Note: the PDK is modified. The flow below ran on ASAP7 with modified .lib files, in which the cells' delays, pin capacitances and power were randomly rescaled. The results are therefore not those of the original ASAP7. The other PDK files (.lef, .gds, wire RC) are unchanged.

$ cat config.mk
export PLATFORM = asap7
export DESIGN_NAME = led_status_driver_flat
export DESIGN_NICKNAME = d
export VERILOG_FILES = /design/src/rtl/led_status_driver_if.sv /design/src/rtl/led_status_driver.sv /design/src/flat_wrapper.sv
export SDC_FILE = /design/constraint.sdc
export NUM_CORES = 1
export LEC_CHECK = 0
export BUFFER_PORTS_ARGS = -buffer_cell BUFx4_ASAP7_75t_R
export CAP_MARGIN = 15
export CORE_MARGIN = 1
export CORE_UTILIZATION = 35
export CORNER = TC
export CTS_BUF_LIST = BUFx16f_ASAP7_75t_R
export DETAILED_ROUTE_END_ITERATION = 16
export GPL_TIMING_DRIVEN = 0
export SLEW_MARGIN = 15
export SYNTH_ARGS = -nofsm -noshare
export SYNTH_HDL_FRONTEND = slang
export SYNTH_SLANG_ARGS = --single-unit
export TC_NLDM_LIB_FILES = /design/modified/asap7sc7p5t_AO_RVT_TT_nldm_211120.lib /design/modified/asap7sc7p5t_INVBUF_RVT_TT_nldm_220122.lib /design/modified/asap7sc7p5t_OA_RVT_TT_nldm_211120.lib /design/modified/asap7sc7p5t_SIMPLE_RVT_TT_nldm_211120.lib /design/modified/asap7sc7p5t_SEQ_RVT_TT_nldm_220123.lib
export TNS_END_PERCENT = 20
$ cat constraint.sdc
# times in ps, capacitances in fF
create_clock -name clk -period 369 [get_ports clk]
set_input_delay 36.9 -clock clk [delete_from_list [all_inputs] [get_ports clk]]
set_output_delay 36.9 -clock clk [all_outputs]
set_load 5 [all_outputs]
$ cat src/rtl/led_status_driver_if.sv
// LED status driver bus: debug mode code, activity strobe, PWM duty in; board LEDs out.
interface led_status_driver_if;
    logic [1:0] led_dbg;
    logic       act_pulse;
    logic [7:0] pwm_duty;
    logic [7:0] LEDS;

    modport master (output led_dbg, output act_pulse, output pwm_duty, input LEDS);
    modport slave  (input led_dbg, input act_pulse, input pwm_duty, output LEDS);
endinterface

$ cat src/rtl/led_status_driver.sv
// Board LED driver: mode LED (off/on/slow/fast blink), stretched activity LED, heartbeat,
// and an optional PWM brightness LED enabled by the LED_PWM_EN macro.
module led_status_driver #(
    parameter int unsigned TICK_DIV      = 125000,
    parameter int unsigned HB_TICKS      = 500,
    parameter int unsigned SLOW_TICKS    = 250,
    parameter int unsigned FAST_TICKS    = 50,
    parameter int unsigned STRETCH_TICKS = 100
) (
    input  logic                clk,
    input  logic                reset_n,
    led_status_driver_if.slave  bus
);

    localparam int unsigned TICK_W = $clog2(TICK_DIV);
    localparam int unsigned HB_W   = $clog2(HB_TICKS + 1);
    localparam int unsigned PH_MAX = (SLOW_TICKS > FAST_TICKS) ? SLOW_TICKS : FAST_TICKS;
    localparam int unsigned PH_W   = $clog2(PH_MAX + 1);
    localparam int unsigned ST_W   = $clog2(STRETCH_TICKS + 1);

    typedef enum logic [1:0] {OFF, ON, BLK_ON, BLK_OFF} state_e;

    state_e            state_q, state_d;
    logic [1:0]        mode_q;
    logic [TICK_W-1:0] tick_cnt_q, tick_cnt_d;
    logic [PH_W-1:0]   phase_q, phase_d;
    logic              rate_q, rate_d;
    logic [ST_W-1:0]   stretch_q, stretch_d;
    logic [HB_W-1:0]   hb_cnt_q, hb_cnt_d;
    logic              hb_led_q, hb_led_d;
    logic              tick_c;
    logic [PH_W-1:0]   half_m1_c;
    logic              pwm_led_c;

    assign tick_c    = (tick_cnt_q == TICK_W'(TICK_DIV - 1));
    assign half_m1_c = rate_q ? PH_W'(FAST_TICKS - 1) : PH_W'(SLOW_TICKS - 1);

    always_ff @(posedge clk or negedge reset_n) begin
        if (!reset_n) begin
            state_q    <= OFF;
            mode_q     <= 2'b00;
            tick_cnt_q <= '0;
            phase_q    <= '0;
            rate_q     <= 1'b0;
            stretch_q  <= '0;
            hb_cnt_q   <= '0;
            hb_led_q   <= 1'b0;
        end else begin
            state_q    <= state_d;
            mode_q     <= bus.led_dbg;
            tick_cnt_q <= tick_cnt_d;
            phase_q    <= phase_d;
            rate_q     <= rate_d;
            stretch_q  <= stretch_d;
            hb_cnt_q   <= hb_cnt_d;
            hb_led_q   <= hb_led_d;
        end
    end

    // Tick prescaler, activity stretch (pulse reload beats tick decrement) and heartbeat.
    always_comb begin
        tick_cnt_d = tick_c ? '0 : tick_cnt_q + TICK_W'(1);
        stretch_d  = stretch_q;
        hb_cnt_d   = hb_cnt_q;
        hb_led_d   = hb_led_q;
        if (bus.act_pulse) begin
            stretch_d = ST_W'(STRETCH_TICKS);
        end else if (tick_c && (stretch_q != '0)) begin
            stretch_d = stretch_q - ST_W'(1);
        end
        if (tick_c) begin
            if (hb_cnt_q == HB_W'(HB_TICKS - 1)) begin
                hb_cnt_d = '0;
                hb_led_d = ~hb_led_q;
            end else begin
                hb_cnt_d = hb_cnt_q + HB_W'(1);
            end
        end
    end

    // Mode FSM; rate_q remembers which blink rate is running (0 slow, 1 fast).
    always_comb begin
        state_d = state_q;
        phase_d = phase_q;
        rate_d  = rate_q;
        case (state_q)
            BLK_ON, BLK_OFF: begin
                if (!mode_q[1]) begin
                    state_d = mode_q[0] ? ON : OFF;
                    phase_d = '0;
                end else if (mode_q[0] != rate_q) begin
                    rate_d  = mode_q[0];
                    phase_d = '0;
                end else if (tick_c) begin
                    if (phase_q == half_m1_c) begin
                        state_d = (state_q == BLK_ON) ? BLK_OFF : BLK_ON;
                        phase_d = '0;
                    end else begin
                        phase_d = phase_q + PH_W'(1);
                    end
                end
            end
            default: begin
                case (mode_q)
                    2'b00:   state_d = OFF;
                    2'b01:   state_d = ON;
                    default: begin
                        state_d = BLK_ON;
                        phase_d = '0;
                        rate_d  = mode_q[0];
                    end
                endcase
            end
        endcase
    end

`ifdef LED_PWM_EN
    logic [7:0] pwm_cnt_q;
    logic [7:0] duty_q;

    // Duty shadow reloads only at the period boundary so a duty change never glitches.
    always_ff @(posedge clk or negedge reset_n) begin
        if (!reset_n) begin
            pwm_cnt_q <= 8'd0;
            duty_q    <= 8'd0;
        end else begin
            pwm_cnt_q <= pwm_cnt_q + 8'd1;
            if (pwm_cnt_q == 8'hFF) begin
                duty_q <= bus.pwm_duty;
            end
        end
    end

    assign pwm_led_c = (pwm_cnt_q < duty_q);
`else
    logic unused_duty;
    assign unused_duty = ^bus.pwm_duty;
    assign pwm_led_c   = 1'b0;
`endif

    assign bus.LEDS = {hb_led_q, pwm_led_c, 4'b0000, (stretch_q != '0),
                       ((state_q == ON) || (state_q == BLK_ON))};

endmodule

$ cat src/flat_wrapper.sv
// flat-port wrapper written by rule: the top's interface ports become plain ports
module led_status_driver_flat 
#(
    parameter int unsigned TICK_DIV      = 125000,
    parameter int unsigned HB_TICKS      = 500,
    parameter int unsigned SLOW_TICKS    = 250,
    parameter int unsigned FAST_TICKS    = 50,
    parameter int unsigned STRETCH_TICKS = 100
)
  (clk, reset_n, bus_led_dbg, bus_act_pulse, bus_pwm_duty, bus_LEDS);
  led_status_driver_if bus_i ();
  input  logic clk;
  input  logic reset_n;
  input wire logic [$bits(bus_i.led_dbg)-1:0] bus_led_dbg;
  input wire logic [$bits(bus_i.act_pulse)-1:0] bus_act_pulse;
  input wire logic [$bits(bus_i.pwm_duty)-1:0] bus_pwm_duty;
  output wire logic [$bits(bus_i.LEDS)-1:0] bus_LEDS;
  assign bus_i.led_dbg = bus_led_dbg;
  assign bus_i.act_pulse = bus_act_pulse;
  assign bus_i.pwm_duty = bus_pwm_duty;
  assign bus_LEDS = bus_i.LEDS;
  led_status_driver #(.TICK_DIV(TICK_DIV), .HB_TICKS(HB_TICKS), .SLOW_TICKS(SLOW_TICKS), .FAST_TICKS(FAST_TICKS), .STRETCH_TICKS(STRETCH_TICKS)) u_core (.clk(clk), .reset_n(reset_n), .bus(bus_i));
endmodule
$ cat asap7_excerpts/config.mk
# From asap7/config.mk (excerpt)
# A value set with ?= is a default, which the design's own settings replace.
export DONT_USE_CELLS          = *x1p*_ASAP7* *xp*_ASAP7*
export DONT_USE_CELLS          += SDF* ICG*
export PLACE_DENSITY ?= 0.60
export MIN_ROUTING_LAYER       ?= M2
export MIN_CLK_ROUTING_LAYER   ?= M4
export MAX_ROUTING_LAYER       ?= M7
$ cat asap7_excerpts/tech.lef
# From asap7/lef/asap7_tech_1x_201209.lef (excerpt)
LAYER M2
  TYPE ROUTING ;
  DIRECTION HORIZONTAL ;
  WIDTH 0.018 ;
  PITCH 0.045 0.036 ;
END M2
LAYER M3
  TYPE ROUTING ;
  DIRECTION VERTICAL ;
  PITCH 0.036 ;
  WIDTH 0.018 ;
END M3
LAYER M4
  TYPE ROUTING ;
  DIRECTION HORIZONTAL ;
  PITCH 0.048 ;
  WIDTH 0.024 ;
END M4
LAYER M5
  TYPE ROUTING ;
  DIRECTION VERTICAL ;
  PITCH 0.048 ;
  WIDTH 0.024 ;
END M5
LAYER M6
  TYPE ROUTING ;
  DIRECTION HORIZONTAL ;
  PITCH 0.064 ;
  WIDTH 0.032 ;
END M6
LAYER M7
  TYPE ROUTING ;
  DIRECTION VERTICAL ;
  PITCH 0.064 ;
  WIDTH 0.032 ;
  TYPE ROUTING ;
  DIRECTION VERTICAL ;
END M7
# From asap7/lef/asap7sc7p5t_28_R_1x_220121a.lef (excerpt)
SITE asap7sc7p5t
  CLASS CORE ;
  SIZE 0.054 BY 0.270 ;
END asap7sc7p5t
$ cat asap7_excerpts/setRC.tcl
# From asap7/setRC.tcl (excerpt)
# kohm/um and fF/um, for estimates until the routed wires are extracted.
set_layer_rc -layer M2 -resistance 4.62311E-02 -capacitance 1.84542E-01
set_layer_rc -layer M3 -resistance 3.63251E-02 -capacitance 1.53955E-01
set_layer_rc -layer M4 -resistance 2.03083E-02 -capacitance 1.89434E-01
set_layer_rc -layer M5 -resistance 1.93005E-02 -capacitance 1.71593E-01
set_layer_rc -layer M6 -resistance 1.18619E-02 -capacitance 1.76146E-01
set_layer_rc -layer M7 -resistance 1.25311E-02 -capacitance 1.47030E-01
set_wire_rc -signal -resistance 3.23151E-02 -capacitance 1.73323E-01
set_wire_rc -clock -resistance 5.13971E-02 -capacitance 1.44549E-01
$ cat asap7_excerpts/modified/cells.lib
/* Modified .lib (not the original ASAP7 values) */
/* Excerpt of the modified library that the flow read. It holds, for a selection of cell families,
   the type with the most total area after synthesis of run 1. It also covers part of the worst
   setup path after synthesis of run 1. Delay tables are given for some arcs of that path, cut to
   the rows and columns near its slews and loads. Of an arc's conditions, only those that set its
   delay on the path are kept. The other tables are samples, cut to their first index points. Units
   and nominal conditions, the same in each file, are given once. Everything else is left out. */
/* /design/modified/asap7sc7p5t_AO_RVT_TT_nldm_211120.lib (modified) */
library (asap7sc7p5t_AO_RVT_TT_nldm_211120) {
  delay_model : table_lookup;
  capacitive_load_unit (1,ff);
  leakage_power_unit : "1pW";
  time_unit : "1ps";
  voltage_unit : "1V";
  nom_voltage : 0.7;
  lu_table_template (delay_template_7x7_x1) {
    variable_1 : input_net_transition;
    variable_2 : total_output_net_capacitance;
  }
  cell (AO21x1_ASAP7_75t_R) {
    area : 0.08748;
    leakage_power () {
      value : 95.8531;
    }
    pin (Y) {
      direction : output;
      function : "(A1 * A2) + (B)";
      max_capacitance : 46.08;
      timing () {
        related_pin : "A1";
        timing_sense : positive_unate;
        timing_type : combinational;
        cell_rise (delay_template_7x7_x1) {
          index_1 ("5, 10");
          index_2 ("0.72, 1.44, 2.88");
          values ( \
            "15.6505, 18.7223, 24.3041", \
            "16.6904, 19.7607, 25.3374" \
          );
        }
      }
    }
    pin (A1) {
      direction : input;
      capacitance : 0.572706;
    }
    pin (A2) {
      direction : input;
      capacitance : 0.587121;
    }
    pin (B) {
      direction : input;
      capacitance : 0.587859;
    }
  }
}
/* /design/modified/asap7sc7p5t_INVBUF_RVT_TT_nldm_220122.lib (modified) */
library (asap7sc7p5t_INVBUF_RVT_TT_nldm_211120) {
  lu_table_template (delay_template_7x7_x1) {
    variable_1 : input_net_transition;
    variable_2 : total_output_net_capacitance;
  }
  cell (BUFx2_ASAP7_75t_R) {
    area : 0.0729;
    leakage_power () {
      value : 118.691;
    }
    pin (Y) {
      direction : output;
      function : "A";
      max_capacitance : 92.16;
    }
    pin (A) {
      direction : input;
      capacitance : 0.528936;
    }
  }
  cell (BUFx3_ASAP7_75t_R) {
    area : 0.08748;
    pin (Y) {
      direction : output;
      function : "A";
      max_capacitance : 92.16;
      timing () {
        related_pin : "A";
        timing_sense : positive_unate;
        timing_type : combinational;
        cell_fall (delay_template_7x7_x1) {
          index_1 ("10, 20");
          index_2 ("2.88, 5.76");
          values ( \
            "27.3533, 32.3504", \
            "32.2344, 37.2038" \
          );
        }
      }
    }
    pin (A) {
      direction : input;
      capacitance : 0.623294;
    }
  }
  cell (INVx1_ASAP7_75t_R) {
    area : 0.04374;
    leakage_power () {
      value : 31.7185;
    }
    pin (Y) {
      direction : output;
      function : "!A";
      max_capacitance : 46.08;
      timing () {
        related_pin : "A";
        timing_sense : negative_unate;
        timing_type : combinational;
        cell_rise (delay_template_7x7_x1) {
          index_1 ("5, 10");
          index_2 ("0.72, 1.44");
          values ( \
            "11.1896, 15.9428", \
            "14.093, 18.8178" \
          );
        }
      }
    }
    pin (A) {
      direction : input;
      capacitance : 0.694319;
    }
  }
}
/* /design/modified/asap7sc7p5t_OA_RVT_TT_nldm_211120.lib (modified) */
library (asap7sc7p5t_OA_RVT_TT_nldm_211120) {
  lu_table_template (delay_template_7x7_x1) {
    variable_1 : input_net_transition;
    variable_2 : total_output_net_capacitance;
  }
  cell (OAI21x1_ASAP7_75t_R) {
    area : 0.11664;
    leakage_power () {
      value : 74.2451;
    }
    pin (Y) {
      direction : output;
      function : "(!A1 * !A2) + (!B)";
      max_capacitance : 46.08;
      timing () {
        related_pin : "A1";
        timing_sense : negative_unate;
        timing_type : combinational;
        cell_rise (delay_template_7x7_x1) {
          index_1 ("5, 10");
          index_2 ("0.72, 1.44, 2.88");
          values ( \
            "11.5714, 14.7632, 21.0977", \
            "13.2704, 16.4942, 22.8687" \
          );
        }
      }
    }
    pin (A1) {
      direction : input;
      capacitance : 1.07903;
    }
    pin (A2) {
      direction : input;
      capacitance : 0.923922;
    }
    pin (B) {
      direction : input;
      capacitance : 1.21317;
    }
  }
}
/* /design/modified/asap7sc7p5t_SIMPLE_RVT_TT_nldm_211120.lib (modified) */
library (asap7sc7p5t_SIMPLE_RVT_TT_nldm_211120) {
  lu_table_template (delay_template_7x7_x1) {
    variable_1 : input_net_transition;
    variable_2 : total_output_net_capacitance;
  }
  power_lut_template (power_template_7x7_x1) {
    variable_1 : input_transition_time;
    variable_2 : total_output_net_capacitance;
  }
  cell (AND2x4_ASAP7_75t_R) {
    area : 0.1458;
    pin (Y) {
      direction : output;
      function : "(A * B)";
      max_capacitance : 184.32;
      timing () {
        related_pin : "B";
        timing_sense : positive_unate;
        timing_type : combinational;
        cell_rise (delay_template_7x7_x1) {
          index_1 ("10, 20");
          index_2 ("2.88, 5.76, 11.52");
          values ( \
            "24.82, 29.2237, 36.9498", \
            "28.7538, 33.1463, 40.8712" \
          );
        }
      }
    }
    pin (A) {
      direction : input;
      capacitance : 1.03305;
    }
    pin (B) {
      direction : input;
      capacitance : 0.996281;
    }
  }
  cell (AND3x1_ASAP7_75t_R) {
    area : 0.08748;
    leakage_power () {
      value : 116.882;
    }
    pin (Y) {
      direction : output;
      function : "(A * B * C)";
      max_capacitance : 46.08;
      internal_power () {
        related_pin : "C";
        rise_power (power_template_7x7_x1) {
          index_1 ("5, 10");
          index_2 ("0.72, 1.44, 2.88");
          values ( \
            "0.0749968, 0.0782683, 0.0817846", \
            "0.0725306, 0.0756522, 0.0791895" \
          );
        }
      }
    }
    pin (A) {
      direction : input;
      capacitance : 0.595653;
    }
    pin (B) {
      direction : input;
      capacitance : 0.558545;
    }
    pin (C) {
      direction : input;
      capacitance : 0.557813;
    }
  }
  cell (NAND2x1_ASAP7_75t_R) {
    area : 0.08748;
    leakage_power () {
      value : 72.9884;
    }
    pin (Y) {
      direction : output;
      function : "(!A) + (!B)";
      max_capacitance : 46.08;
      timing () {
        related_pin : "A";
        timing_sense : negative_unate;
        timing_type : combinational;
        cell_rise (delay_template_7x7_x1) {
          index_1 ("5, 10");
          index_2 ("0.72, 1.44");
          values ( \
            "15.4619, 19.8785", \
            "18.0178, 22.5795" \
          );
        }
      }
    }
    pin (A) {
      direction : input;
      capacitance : 1.01989;
    }
    pin (B) {
      direction : input;
      capacitance : 1.02004;
    }
  }
  cell (NOR2x1_ASAP7_75t_R) {
    area : 0.08748;
    leakage_power () {
      value : 75.4978;
    }
    pin (Y) {
      direction : output;
      function : "(!A * !B)";
      max_capacitance : 46.08;
      timing () {
        related_pin : "A";
        timing_sense : negative_unate;
        timing_type : combinational;
        cell_rise (delay_template_7x7_x1) {
          index_1 ("5, 10, 20");
          index_2 ("0.72, 1.44");
          values ( \
            "11.3953, 14.84", \
            "13.2414, 16.7134", \
            "16.1725, 20.0359" \
          );
        }
      }
    }
    pin (A) {
      direction : input;
      capacitance : 1.06144;
    }
    pin (B) {
      direction : input;
      capacitance : 1.07821;
    }
  }
  cell (OR3x1_ASAP7_75t_R) {
    area : 0.08748;
    leakage_power () {
      value : 78.0413;
    }
    pin (Y) {
      direction : output;
      function : "(A) + (B) + (C)";
      max_capacitance : 46.08;
      timing () {
        related_pin : "C";
        timing_sense : positive_unate;
        timing_type : combinational;
        cell_fall (delay_template_7x7_x1) {
          index_1 ("20, 40");
          index_2 ("1.44, 2.88");
          values ( \
            "34.4068, 40.2731", \
            "38.0928, 43.9998" \
          );
        }
      }
    }
    pin (A) {
      direction : input;
      capacitance : 0.567849;
    }
    pin (B) {
      direction : input;
      capacitance : 0.53094;
    }
    pin (C) {
      direction : input;
      capacitance : 0.531214;
    }
  }
  cell (OR5x1_ASAP7_75t_R) {
    area : 0.11664;
    pin (Y) {
      direction : output;
      function : "(A) + (B) + (C) + (D) + (E)";
      max_capacitance : 46.08;
      timing () {
        related_pin : "E";
        timing_sense : positive_unate;
        timing_type : combinational;
        cell_fall (delay_template_7x7_x1) {
          index_1 ("10, 20, 40, 80");
          index_2 ("0.72, 1.44, 2.88");
          values ( \
            "46.0648, 50.5405, 57.7535", \
            "47.9307, 52.4115, 59.6186", \
            "51.1289, 55.6233, 62.8203", \
            "55.9277, 60.5052, 67.8026" \
          );
        }
      }
    }
    pin (A) {
      direction : input;
      capacitance : 0.495995;
    }
    pin (B) {
      direction : input;
      capacitance : 0.45088;
    }
    pin (C) {
      direction : input;
      capacitance : 0.449286;
    }
    pin (D) {
      direction : input;
      capacitance : 0.449891;
    }
    pin (E) {
      direction : input;
      capacitance : 0.485706;
    }
  }
  cell (TIEHIx1_ASAP7_75t_R) {
    area : 0.04374;
    leakage_power () {
      value : 0.561173;
    }
    pin (H) {
      direction : output;
      function : "1";
    }
  }
  cell (XOR2x2_ASAP7_75t_R) {
    area : 0.16038;
    leakage_power () {
      value : 136.398;
    }
    pin (Y) {
      direction : output;
      function : "(A * !B) + (!A * B)";
      max_capacitance : 92.16;
      timing () {
        related_pin : "B";
        timing_sense : negative_unate;
        timing_type : combinational;
        when : "A";
        cell_rise (delay_template_7x7_x1) {
          index_1 ("20, 40, 80");
          index_2 ("1.44, 2.88");
          values ( \
            "51.3256, 56.4801", \
            "59.3174, 64.5614", \
            "70.7222, 75.8739" \
          );
        }
      }
      internal_power () {
        related_pin : "B";
        when : "!A";
        rise_power (power_template_7x7_x1) {
          index_1 ("5, 10");
          index_2 ("1.44, 2.88");
          values ( \
            "0.142602, 0.147062", \
            "0.140584, 0.14529" \
          );
        }
      }
    }
    pin (A) {
      direction : input;
      capacitance : 0.764295;
    }
    pin (B) {
      direction : input;
      capacitance : 0.806786;
    }
  }
}
/* /design/modified/asap7sc7p5t_SEQ_RVT_TT_nldm_220123.lib (modified) */
library (asap7sc7p5t_SEQ_RVT_TT_nldm_220123) {
  lu_table_template (delay_template_7x7) {
    variable_1 : input_net_transition;
    variable_2 : total_output_net_capacitance;
  }
  power_lut_template (passive_power_template_7x1) {
    variable_1 : input_transition_time;
  }
  cell (DFFASRHQNx1_ASAP7_75t_R) {
    area : 0.37908;
    leakage_power () {
      value : 248.157;
    }
    pin (QN) {
      direction : output;
      function : "IQN";
      max_capacitance : 46.08;
      timing () {
        related_pin : "CLK";
        timing_sense : non_unate;
        timing_type : rising_edge;
        cell_fall (delay_template_7x7) {
          index_1 ("5, 10");
          index_2 ("2.88, 5.76, 11.52");
          values ( \
            "67.2161, 80.6453, 102.26", \
            "68.9454, 82.3745, 103.994" \
          );
        }
      }
    }
    pin (CLK) {
      direction : input;
      capacitance : 0.50456;
      internal_power () {
        when : "(!D * !RESETN * !SETN * !QN)";
        rise_power (passive_power_template_7x1) {
          index_1 ("5, 10, 20");
          values ( \
            "0.18958, 0.187517, 0.184052" \
          );
        }
      }
    }
    pin (D) {
      direction : input;
      capacitance : 0.61223;
    }
    pin (RESETN) {
      direction : input;
      capacitance : 0.806371;
    }
    pin (SETN) {
      direction : input;
      capacitance : 1.1766;
    }
    ff (IQN,IQNN) {
      clear : "!SETN";
      clocked_on : "CLK";
      next_state : "!D";
      preset : "!RESETN";
    }
  }
}
(results with the modified .lib)
Word-level counts from Yosys, hierarchy flattened
Cells that the tools add are included.
Word-level totals
  register bits: 47
  latch bits: 0
  memory bits (writable): 0
  ROM bits: 0
  bits of input ports: 13
  output and inout bits: 8
  word-level logic and storage cells: 62
  memories kept: 0
Operators by class
  add/sub/neg operators: 4
  multipliers: 0
  divide/modulo/power cells: 0
  magnitude comparators: 0
  equal/unequal tests: 15
  shifts and indexed selects: 0
  muxes and demuxes: 23
  bitwise operators: 1
  reduce and logical (&&, ||, !) cells: 11
Operators by type and width (number)
  $mux 8: 7
  $add 17x1->17 const B: 1
  $eq 17x17->1 const B: 1
  $mux 17: 1
  $mux 7: 2
  $mux 2: 5
  $add 9x1->9 const B: 1
  $eq 9x9->1 const B: 1
  $mux 9: 1
  $ne 3x3->1 const B: 3
  $add 8x1->8 const B: 1
  $eq 8x8->1: 1
  $reduce_bool 7->1: 1
  $sub 7x1->7 const B: 1
  $mux 1: 6
  $ne 2x1->1 const B: 3
  $reduce_and 3->1: 2
  $eq 2x1->1 const B: 2
  $eq 2x2->1 const B: 2
  $ne 4x4->1 const B: 1
  $pmux 2 s2: 1
  $reduce_and 2->1: 2
  $reduce_or 2->1: 2
  $logic_not 2->1: 1
  other kinds (5): 5

Depth between registers and ports, before layout
Gate-level depths: netlist of run 1.
  depth after elaboration: 7
  mapped depth: 6

Least setup slack after synthesis of run 1
Ideal clock, no wire load.
  path kind: flip-flop to flip-flop
  from: register u_core.tick_cnt_q[0]
  to: register u_core.tick_cnt_q[14]
  setup time: 18.9 ps
  arrival: 329.8 ps
  data required time: 350.1 ps
  path slack: 20.3 ps
  cell stages (with the launch flop): 7
  path buffers: 1
  clock period less this slack: 348.7 ps
  cell sequence: DFFASRHQNx1 -> OR5x1 -> OR5x1 -> BUFx3 -> OR3x1 -> XOR2x2 -> AND2x4
Between the ends
  word-level cells in the longest chain between the ends: 2
Ends and longest elaborated chain
  start, declared: line led_status_driver.sv:25  | logic [TICK_W-1:0] tick_cnt_q, tick_cnt_d;
  start signal, assigned: line led_status_driver.sv:51  | tick_cnt_q <= tick_cnt_d;
  $add 17x1->17 / $eq 17x17->1 (equally long branches): line led_status_driver.sv:62, led_status_driver.sv:35
  $mux 17 (*): line led_status_driver.sv:62  | tick_cnt_d = tick_c ? '0 : tick_cnt_q + TICK_W'(1);
  named net u_core.tick_cnt_d[14]: line led_status_driver.sv:25
Mark *: on every way through the listed nets, which the timed path passes. The rest lies on a longest branch.
A chain may end at the register's enable or synchronous reset.

Final worst setup path of run 1
Same ends and word-level chain as after synthesis.

Cells and area after synthesis of run 1, for the excerpt's cell types
Cells by type
  DFFASRHQNx1: number 47, area 17.817 um2
  AND3x1: number 23, area 2.012 um2
  XOR2x2: number 10, area 1.604 um2
  OR3x1: number 16, area 1.400 um2
  INVx1: number 25, area 1.094 um2
  NAND2x1: number 12, area 1.050 um2
  OAI21x1: number 9, area 1.050 um2
  AO21x1: number 11, area 0.962 um2
  NOR2x1: number 11, area 0.962 um2
  BUFx2: number 9, area 0.656 um2
  OR5x1: number 5, area 0.583 um2
  AND2x4: number 1, area 0.146 um2
  BUFx3: number 1, area 0.087 um2
  TIEHIx1: number 1, area 0.044 um2
  types not in the excerpt (23): number 73, area 9.156 um2
  total: number 254, area 38.622 um2

Slew, load and delay along the worst setup path after synthesis of run 1
Ideal clock, no wire load.
Start of the path
  path kind: flip-flop to flip-flop
  clock arrival at the launching flip-flop: 0.0 ps
Arcs
  DFFASRHQNx1: arc CLK -> QN, transitions rise -> fall, input slew 0.0 ps, load 4.30 fF, cell delay 72.1 ps
  OR5x1: arc E -> Y, transitions fall -> fall, input slew 47.2 ps, load 2.74 fF, cell delay 63.0 ps
  OR5x1: arc E -> Y, transitions fall -> fall, input slew 30.4 ps, load 0.62 fF, cell delay 49.0 ps
  BUFx3: arc A -> Y, transitions fall -> fall, input slew 15.5 ps, load 4.72 fF, cell delay 33.2 ps
  OR3x1: arc C -> Y, transitions fall -> fall, input slew 20.3 ps, load 2.32 fF, cell delay 38.1 ps
  XOR2x2: arc B -> Y, transitions fall -> rise, input slew 22.9 ps, load 1.00 fF, cell delay 50.9 ps
  AND2x4: arc B -> Y, transitions rise -> rise, input slew 15.5 ps, load 0.61 fF, cell delay 23.5 ps
At the end point
  arrival: 329.8 ps
  data required time: 350.1 ps
  path slack: 20.3 ps

(results with the modified .lib)
==> metrics.yaml, run 1 <==
dieArea_um2: 156
critical_path_class: "flop to flop"
layout-drive-gt1-share: 0.245
grt_pass1_wl_um: 1060
nets: 335
setup_viol: 0
finalSetupTns_ps: 0
place_area_um2: 43.7
yosysTopAreaCellShare: 0.461
cts.htree.levels: 2
p_per_area_nw_per_um2: 5760
path_cells: "OR5x1, OR5x1, BUFx3, OR3x1, XOR2x2, AND2x4"
stdcell_area_um2: 45.9
io_buffers: 7
avgSynthCellArea_um2: 0.152
route.detailed.drc: 0
viasPerCell: 6.32
pre_cts_slack_ps: 8.90
gp_congestion: 0.530
fin_skew_ps: 3.66
finalCritPeriodShare: 0.974
ys_types: 37
required_ps: 407
die_x_um: 12.5
p_switching_mw: 0.0797
overflow: 0
final_cell_mix: "47 x DFFASRHQNx1, 47 x TIEHIx1, 25 x INVx1, 23 x AND3x1, 16 x OR3x1"
p_seq_frac: 0.253
relSlewSlack: 0.504
grt_pass1_vias: 2356
synth-seq-cells: 47
min_period_ps: 360
clockBufferDepth: 2
ys_warn_count: 1
final-hold-violation-count: 0
p_total_mw: 0.264
dp_hpwl_um: 448
cp-end-kind: "flop"
grt_usage: 0.0517
ant_nets: 0
dieHeight_um: 12.5
combPwrFrac: 0.079
critPathMostFrequentCell: "OR5x1"
antenna_cells: 0
cts_made_buffers: 5
holdWs_ps: 3.76
netSwitchingFraction: 0.302
clockRootBuffer: "BUFx16f"
firstDrtPassIters: 4
critical_path.max_fanout: 7
clk_pin_slew_ps: 16
ioPinCount: 21
synthToLayoutAreaGrowth_pct: 18.8
cp_top_family: "simple AND/OR/NAND/NOR gates"
max_slew.worst_pin.slew_ps: 159
status: "completed"
yosysSeqAreaShare: 0.461
vdd_ir_drop_max_v: 0.00350
grt_max_degree: 48
first_iter_violations: 32
timing.fmax_ghz: 2.78
p_int_mw: 0.185
crit_slowest_cell: "DFFASRHQNx1"
path_buf_inv: 1
yosys.area.top_type: "DFFASRHQNx1"
coreArea_um2: 107
cp_slowest_stage_delay_ps: 76
hp-class: "input port to flop"
rows: 38
vias: 2522
stdcell_count: 399
synth_area_leaders: "DFFASRHQNx1 46%, AND3x1 5.2%, XOR2x2 4.2%"
maxSlewViolCount: 0
power_frac_clock: 0.668
initial_core_util: 0.359
cts_tree: "done"
drv_cap: 0
p_leak_nw: 27.9
layout_setup_ws_ps: 9.44
synth_area_um2: 38.6
post_cts_resized: 0
utilization: 0.427
placedCellCount: 387
cp-start-kind: "flop"
clk_latency_ps: 56
synth_cells: 254
cp.arrival_ps: 398
wirelength_um: 631
routedWlPerCell_um: 1.58
cts.sinks: 47
==> power by group through the flow <==
stage	Sequential, mW	Clock [mW]	Combinational (mW)
after floorplan	0.0684	0	0.0142
after global placement	0.0686	0	0.0204
after detailed placement	0.0686	0	0.0205
after CTS	0.0669	0.179	0.0209
after global routing	0.0669	0.183	0.0222
final	0.0669	0.177	0.0209
==> path summary, 6_finish.rpt <==
kind	slack, ps	start	endpoint	cells past startpoint
max reg2reg	9	u_core.tick_cnt_q[0]	u_core.tick_cnt_q[14]	6
min in group asynchronous	18	reset_n	u_core.phase_q[6]	1
min	4	bus_act_pulse	u_core.stretch_q[3]	2
min reg2reg	62	u_core.phase_q[7]	u_core.phase_q[7]	1
max	9	u_core.tick_cnt_q[0]	u_core.tick_cnt_q[14]	6
max in group asynchronous	314	reset_n	u_core.hb_led_q	1
==> logic make-up after synthesis <==
group | Yosys count | share of synthesized area
simple gates | 113 | 0.294
buf+inv | 35 | 0.0476
compound gates | 39 | 0.119
flops | 47 | 0.461
other cells | 2 | 0.00227
xor+xnor | 18 | 0.0755
==> flip-flops by register name, summed over array words and instances (netlist names) <==
signal             cells
u_core.tick_cnt_q     17
u_core.rate_q          1
u_core.hb_cnt_q        9
u_core.stretch_q       7
u_core.mode_q          2
u_core.state_q         2
u_core.hb_led_q        1
u_core.phase_q         8
==> Yosys cell counts <==
| library cell | number |
|---|---|
| AND2x2 | 13 |
| AND2x4 | 1 |
| AND3x1 | 23 |
| AND3x4 | 1 |
| AND4x1 | 7 |
| AND5x1 | 5 |
| AND5x2 | 2 |
| AO21x1 | 11 |
| AO221x1 | 2 |
| AO222x2 | 1 |
| AO31x2 | 2 |
| AO32x1 | 1 |
| AOI211x1 | 1 |
| AOI21x1 | 3 |
| BUFx2 | 9 |
| BUFx3 | 1 |
| DFFASRHQNx1 | 47 |
| INVx1 | 25 |
| NAND2x1 | 12 |
| NAND2x2 | 1 |
| NAND3x1 | 3 |
| NOR2x1 | 11 |
| NOR3x1 | 2 |
| OA211x2 | 3 |
| OA21x2 | 5 |
| OAI21x1 | 9 |
| OAI22x1 | 1 |
| OR2x2 | 5 |
| OR3x1 | 16 |
| OR4x1 | 6 |
| OR5x1 | 5 |
| TIEHIx1 | 1 |
| TIELOx1 | 1 |
| XNOR2x1 | 1 |
| XNOR2x2 | 6 |
| XOR2x1 | 1 |
| XOR2x2 | 10 |
==> per-layer routing <==
metal  vias up  routed length (um)  global-route usage
M6           0                   0                   0
M4          16                  35              0.0133
M1         966                   -                   -
M3          99                 321               0.107
M2        1441                 261               0.119
M7           -                   0                   0
M5           0                  12              0.0135
==> final cells by class <==
type	count	area, um2
flip-flops and latches	47	17.8
tie cells	52	2.27
multi-input cells	170	18.9
well taps	76	2.22
fillers	549	61.6
clock inverters	3	0.233
repair buffers	11	1.04
inverters	25	1.09
plain buffers	10	0.744
clock buffers	5	1.60
==> what timing repair did <==
item	4_1_cts	5_1_grt
setup buffers	0	2
hold buffers	2	0
endpoints found under the hold margin	2	0
setup endpoints to repair	0	2
(Power assumes the default switching activity.)
==> run 2, diff against run 1 <==
--- a/config.mk
+++ b/config.mk
@@ -5,6 +5,7 @@
 export SDC_FILE = /design/constraint.sdc
 export NUM_CORES = 1
 export LEC_CHECK = 0
+export ABC_AREA = 1
 export BUFFER_PORTS_ARGS = -buffer_cell BUFx4_ASAP7_75t_R
 export CAP_MARGIN = 15
 export CORE_MARGIN = 1
(results with the modified .lib)
==> metrics.yaml, run 2 <==
path_cells: "NAND2x2, OR3x1, OR3x1, BUFx6f, BUFx4"
clockBufferDepth: 2  # unchanged
route.detailed.drc: 0  # unchanged
overflow: 0  # unchanged
yosysTopAreaCellShare: 0.406  # -0.0555
synth-seq-cells: 47  # unchanged
regArea_um2: 17.8  # unchanged
timing.fmax_ghz: 2.84  # +2.2%
fin_skew_ps: 4.51  # +0.853 ps
holdWs_ps: 13.4  # +9.62 ps
grt_pass1_wl_um: 1180  # +12%
regToRegStartpoint: "u_core.tick_cnt_q[8]"
die_x_um: 13.2  # +5.6%
stdcell_area_um2: 51.0  # +11%
grt_usage: 0.0506  # -0.00107
p_total_mw: 0.266  # +0.51%
antenna_cells: 0  # unchanged
relSlewSlack: 0.439  # -0.0650
hp-class: "input port to asynchronous set/reset pin"
r2r_cells: 7  # +1
layout-drive-gt1-share: 0.228  # -0.0161
fillers: 629  # +15%
cp_slowest_stage_delay_ps: 83  # +7 ps
critPathMostFrequentCell: "OR3x1"
drv_cap: 0  # unchanged
grt_pass1_vias: 2639  # +12%
cts_tree: "done"
viasPerCell: 6.02  # -4.8%
initial_core_util: 0.356  # -0.00283
cp.arrival_ps: 315  # -83 ps
finalSetupTns_ps: 0  # unchanged
required_ps: 332  # -75 ps
multi_input_area_um2: 23.0  # +22%
crit_slowest_cell: "DFFASRHQNx1"
p_seq_frac: 0.261  # +0.008
yosysMostFrequentCell: "DFFASRHQNx1"
cp-startpoint: "u_core.stretch_q[0]"
path_buf_inv: 2  # +1
cts.htree.levels: 2  # unchanged
place_area_um2: 49.1  # +12%
vias: 2733  # +8.4%
vdd_ir_drop_max_v: 0.00318  # -9.2%
synth_area_leaders: "DFFASRHQNx1 41%, NOR2x1 5.8%, AOI21x1 5.3%"
async_flop_share: 1.00  # unchanged
placedCellCount: 445  # +15%
gp_congestion: 0.519  # -2.2%
dieArea_um2: 174  # +11%
wirelength_um: 679  # +7.6%
ant_nets: 0  # unchanged
p_int_mw: 0.186  # +0.65%
cp-end-kind: "primary output"
ys_warn_count: 1  # unchanged
layout_setup_ws_ps: 17.1  # +7.68 ps
post_cts_resized: 0  # unchanged
top_regs: "u_core.tick_cnt_q: 17 flops, u_core.hb_cnt_q: 9 flops, u_core.phase_q: 8 flops"
rows: 41  # +7.9%
synth_cells: 307  # +21%
critical_path_class: "flop to primary output"
max_slew.worst_pin.slew_ps: 180  # +20.8 ps
setup_viol: 0  # unchanged
first_iter_violations: 38  # +19%
synth_ff_type: "DFFASRHQNx1"
utilization: 0.414  # -0.0132
avgSynthCellArea_um2: 0.143  # -6.0%
combPwrFrac: 0.098  # +0.019
p_leak_nw: 31.1  # +12%
yosys.area.top_type: "DFFASRHQNx1"
power_frac_clock: 0.641  # -0.027
p_per_area_nw_per_um2: 5210  # -9.5%
stdcell_count: 454  # +14%
cp_top_family: "simple AND/OR/NAND/NOR gates"
final-hold-violation-count: 0  # unchanged
grt_max_degree: 48  # unchanged
io_buffers: 6  # -1
clk_pin_slew_ps: 17  # about the same
firstDrtPassIters: 3  # -1
nets: 385  # +15%
critical_path.max_fanout: 5  # -2
rsz0062_at_grt: "no"
dp_hpwl_um: 508  # +14%
pre_cts_slack_ps: 53.6  # +44.7 ps
ioPinCount: 21  # unchanged
p_switching_mw: 0.0799  # +0.18%
status: "completed"
clk_latency_ps: 56  # about the same
synth_area_um2: 43.9  # +14%
largest_reg_flops: 17  # unchanged
worst-path-stages: 5  # -1
netSwitchingFraction: 0.301  # -0.000981
dieHeight_um: 13.2  # +5.6%
yosysSeqAreaShare: 0.406  # -0.0555
coreArea_um2: 123  # +15%
maxSlewViolCount: 0  # unchanged
routedWlPerCell_um: 1.50  # -5.4%
synthToLayoutAreaGrowth_pct: 16.1
synth_common_cells: "47 x DFFASRHQNx1, 29 x NOR2x1, 27 x INVx1"
cts.sinks: 47  # unchanged
cts_made_buffers: 5  # unchanged
ys_types: 35  # -5.4%
clockRootBuffer: "BUFx16f"
regMostFlops: "u_core.tick_cnt_q"
final_cell_mix: "47 x DFFASRHQNx1, 47 x TIEHIx1, 29 x NOR2x1, 28 x INVx1, 21 x AO21x1"
cp-start-kind: "flop"
finalCritPeriodShare: 0.954  # -0.0208
min_period_ps: 352  # -7.68 ps
==> run 2: changes by cell type in the layout (fill, tap and decap cells not counted), moves of 5 or more <==
cell and change:
AOI211x1 +6, AOI21x1 +17, OAI21x1 +9, OR5x1 -5
AND5x1 -5, BUFx6f +5, NAND2x1 +5, NOR2x1 +18
AND3x1 -11, AO21x1 +10
==> run 2: logic make-up after synthesis <==
family	count (synthesis)	synth area share
AOI/OAI and AO/OA	72	0.188
xor gates and xnor gates	18	0.0664
other	2	0.00199
buffers and inverters	48	0.0691
DFF	47	0.406
and+or+nand+nor	120	0.269
==> run 2: area by class of cell <==
type / count / share of cell area
Buffer: 13 / 0.0260
Inverter: 35 / 0.0335
Sequential cell: 47 / 0.350
Multi-Input combinational cell: 210 / 0.451
Tap cell: 82 / 0.0469
Clock inverter: 2 / 0.00229
Tie cell: 52 / 0.0446
Clock buffer: 5 / 0.0315
Timing Repair Buffer: 8 / 0.0149
==> run 2: path summary, 6_finish.rpt <==
kind,to,slack [ps]
setup reg to reg,u_core.tick_cnt_q[9],51
hold reg to reg,u_core.stretch_q[4],62
min in group clk,u_core.mode_q[0],20
setup / recovery,bus_LEDS[1],17
max in group asynchronous,u_core.phase_q[5],310
hold / removal,u_core.stretch_q[2],13
==> run 2: power by group through the flow <==
stage | clock, mW | combinational [mW] | sequential [mW]
floorplan | 0 | 0.0192 | 0.0708
global placement | 0 | 0.0255 | 0.0711
detailed placement | 0 | 0.0255 | 0.0712
CTS | 0.173 | 0.0260 | 0.0696
global route | 0.177 | 0.0277 | 0.0696
finish | 0.170 | 0.0259 | 0.0695
==> run 2: routing by layer <==
layer  part of all wire  wire, um  track usage
M2                 0.42       283        0.118
M3                 0.52       354        0.105
M4                0.040        27       0.0115
M5                0.019        13       0.0117
M6                    0         0            0
M7                    0         0            0
==> run 2: timing repair <==
item,in CTS,in global routing
hold buffers,2,0
setup buffers,0,0
endpoints found under the hold margin,2,0
==> run 3, diff against run 2 <==
--- a/config.mk
+++ b/config.mk
@@ -14,6 +14,7 @@
 export CTS_BUF_LIST = BUFx16f_ASAP7_75t_R
 export DETAILED_ROUTE_END_ITERATION = 16
 export GPL_TIMING_DRIVEN = 0
+export SETUP_SLACK_MARGIN = 40.0
 export SLEW_MARGIN = 15
 export SYNTH_ARGS = -nofsm -noshare
 export SYNTH_HDL_FRONTEND = slang
(results with the modified .lib)
==> metrics.yaml, run 3 (synthesis results as in run 2) <==
status: "completed"
final_cell_mix: "47 x DFFASRHQNx1, 47 x TIEHIx1, 29 x NOR2x1, 27 x INVx1, 21 x AO21x1"
finalSetupTns_ps: 0  # unchanged
p_per_area_nw_per_um2: 5160  # -1.1%
cp_top_family: "simple AND/OR/NAND/NOR gates"
stdcell_count: 462  # +1.8%
wl_m3_um: 363  # +2.5%
layout-drive-gt1-share: 0.247  # +0.0189
cts_tree: "done"
routedWlPerCell_um: 1.50  # about the same
firstDrtPassIters: 3  # unchanged
critical_path.max_fanout: 10  # +5
synthToLayoutAreaGrowth_pct: 17.7
clockRootBuffer: "BUFx16f"
max_slew.worst_pin.slew_ps: 180  # -0.0168 ps
route.detailed.drc: 0  # unchanged
first_iter_violations: 40  # +5.3%
route.m4.wl_um: 30  # +11%
path_cells: "INVx4, NOR2x2, NAND3x2, NOR3x2, BUFx6f, NOR2x1, AND2x2"
clockBufferDepth: 2  # unchanged
viasPerCell: 5.98  # -0.69%
rows: 41  # unchanged
critical_path_class: "flop to flop"
timing.fmax_ghz: 3.14  # +11%
vdd_ir_drop_max_v: 0.00315  # -0.91%
required_ps: 408  # +76 ps
place_area_um2: 49.1  # unchanged
dieHeight_um: 13.2  # unchanged
top_regs: "u_core.tick_cnt_q: 17 flops, u_core.hb_cnt_q: 9 flops, u_core.phase_q: 8 flops"
die_x_um: 13.2  # unchanged
cp_slowest_stage_delay_ps: 78  # -4 ps
m2_length_um: 284  # +0.35%
fillers: 628  # -0.16%
worst-path-stages: 7  # +2
placedCellCount: 445  # unchanged
overflow: 0  # unchanged
cp-start-kind: "flop"
cp-end-kind: "flop"
largest_reg_flops: 17  # unchanged
fin_skew_ps: 3.76  # -0.747 ps
nets: 393  # +2.1%
setup_viol: 0  # unchanged
regMostFlops: "u_core.tick_cnt_q"
holdWs_ps: 14.1  # +0.742 ps
cts.sinks: 47  # unchanged
clk_latency_ps: 55  # about the same
crit_slowest_cell: "DFFASRHQNx1"
rsz0062_at_grt: "yes"
hp-class: "input port to asynchronous set/reset pin"
finalCritPeriodShare: 0.863  # -0.0908
cts_made_buffers: 5  # unchanged
ioPinCount: 21  # unchanged
io_buffers: 6  # unchanged
ant_nets: 0  # unchanged
grt_pass1_vias: 2655  # +0.61%
vias: 2762  # +1.1%
cts.htree.levels: 2  # unchanged
p_leak_nw: 32.5  # +4.6%
dp_hpwl_um: 508  # unchanged
grt_pass1_wl_um: 1200  # +1.4%
final-hold-violation-count: 0  # unchanged
grt_usage: 0.0512  # +0.000637
relSlewSlack: 0.439  # about the same
drv_cap: 0  # unchanged
grt_max_degree: 48  # unchanged
gp_congestion: 0.519  # unchanged
coreArea_um2: 123  # unchanged
maxSlewViolCount: 0  # unchanged
path_buf_inv: 2  # unchanged
dieArea_um2: 174  # unchanged
min_period_ps: 318  # -33.5 ps
wirelength_um: 691  # +1.8%
multi_input_area_um2: 23.0  # unchanged
r2r_cells: 7  # unchanged
antenna_cells: 0  # unchanged
regArea_um2: 17.8  # unchanged
initial_core_util: 0.356  # unchanged
cp.arrival_ps: 357  # +42 ps
stdcell_area_um2: 51.7  # +1.4%
clk_pin_slew_ps: 16  # -2 ps
[run 3: area by class of cell]
cell class | count | share of cell area
Tap cell | 82 | 0.0463
Multi-Input combinational cell | 210 | 0.444
Inverter | 35 | 0.0333
Clock inverter | 2 | 0.00226
Timing Repair Buffer | 16 | 0.0285
Buffer | 13 | 0.0257
Tie cell | 52 | 0.0440
Clock buffer | 5 | 0.0310
Sequential cell | 47 | 0.345
[run 3: report_power, final]
group / switching, mW / total, mW / internal (mW)
Clock: 0.0588 / 0.170 / 0.111
Sequential: 0.00221 / 0.0691 / 0.0669
Combinational: 0.0188 / 0.0273 / 0.00852
Total: 0.0798 / 0.266 / 0.187
[run 3: path summary, 6_finish.rpt]
kind                       slack [ps]                  from                    to
max                                51  u_core.tick_cnt_q[8]  u_core.tick_cnt_q[9]
min                                14               reset_n   u_core.stretch_q[2]
max reg2reg                        51  u_core.tick_cnt_q[8]  u_core.tick_cnt_q[9]
min reg2reg                        63  u_core.tick_cnt_q[0]  u_core.tick_cnt_q[0]
max in group asynchronous         310               reset_n     u_core.phase_q[5]
min in group clk                   20        bus_led_dbg[0]      u_core.mode_q[0]
[run 3: repair_timing]
action	CTS	global route
gates resized for setup	1	1
endpoints found under the setup margin	1	2
pin swaps	2	2
setup buffers	5	3
hold endpoints to repair	2	0
hold buffers	2	0
[run 3: layer usage]
layer,global-route usage,share of wire,up-vias
M1,-,-,1101
M2,0.119,0.41,1570
M3,0.107,0.53,76
M4,0.0115,0.043,15
M5,0.0117,0.020,0
M6,0,0,0
M7,0,0,-
[run 3: through the flow]
step / util / setup WS (ps) / total power [mW]
after floorplan: - / 74.4 / 0.0900
after global placement: 0.399 / 54.9 / 0.0966
after detailed placement: 0.399 / 53.6 / 0.0967
after CTS: 0.417 / 40.3 / 0.269
after global routing: 0.420 / 39.9 / 0.275
final: 0.420 / 50.6 / 0.266
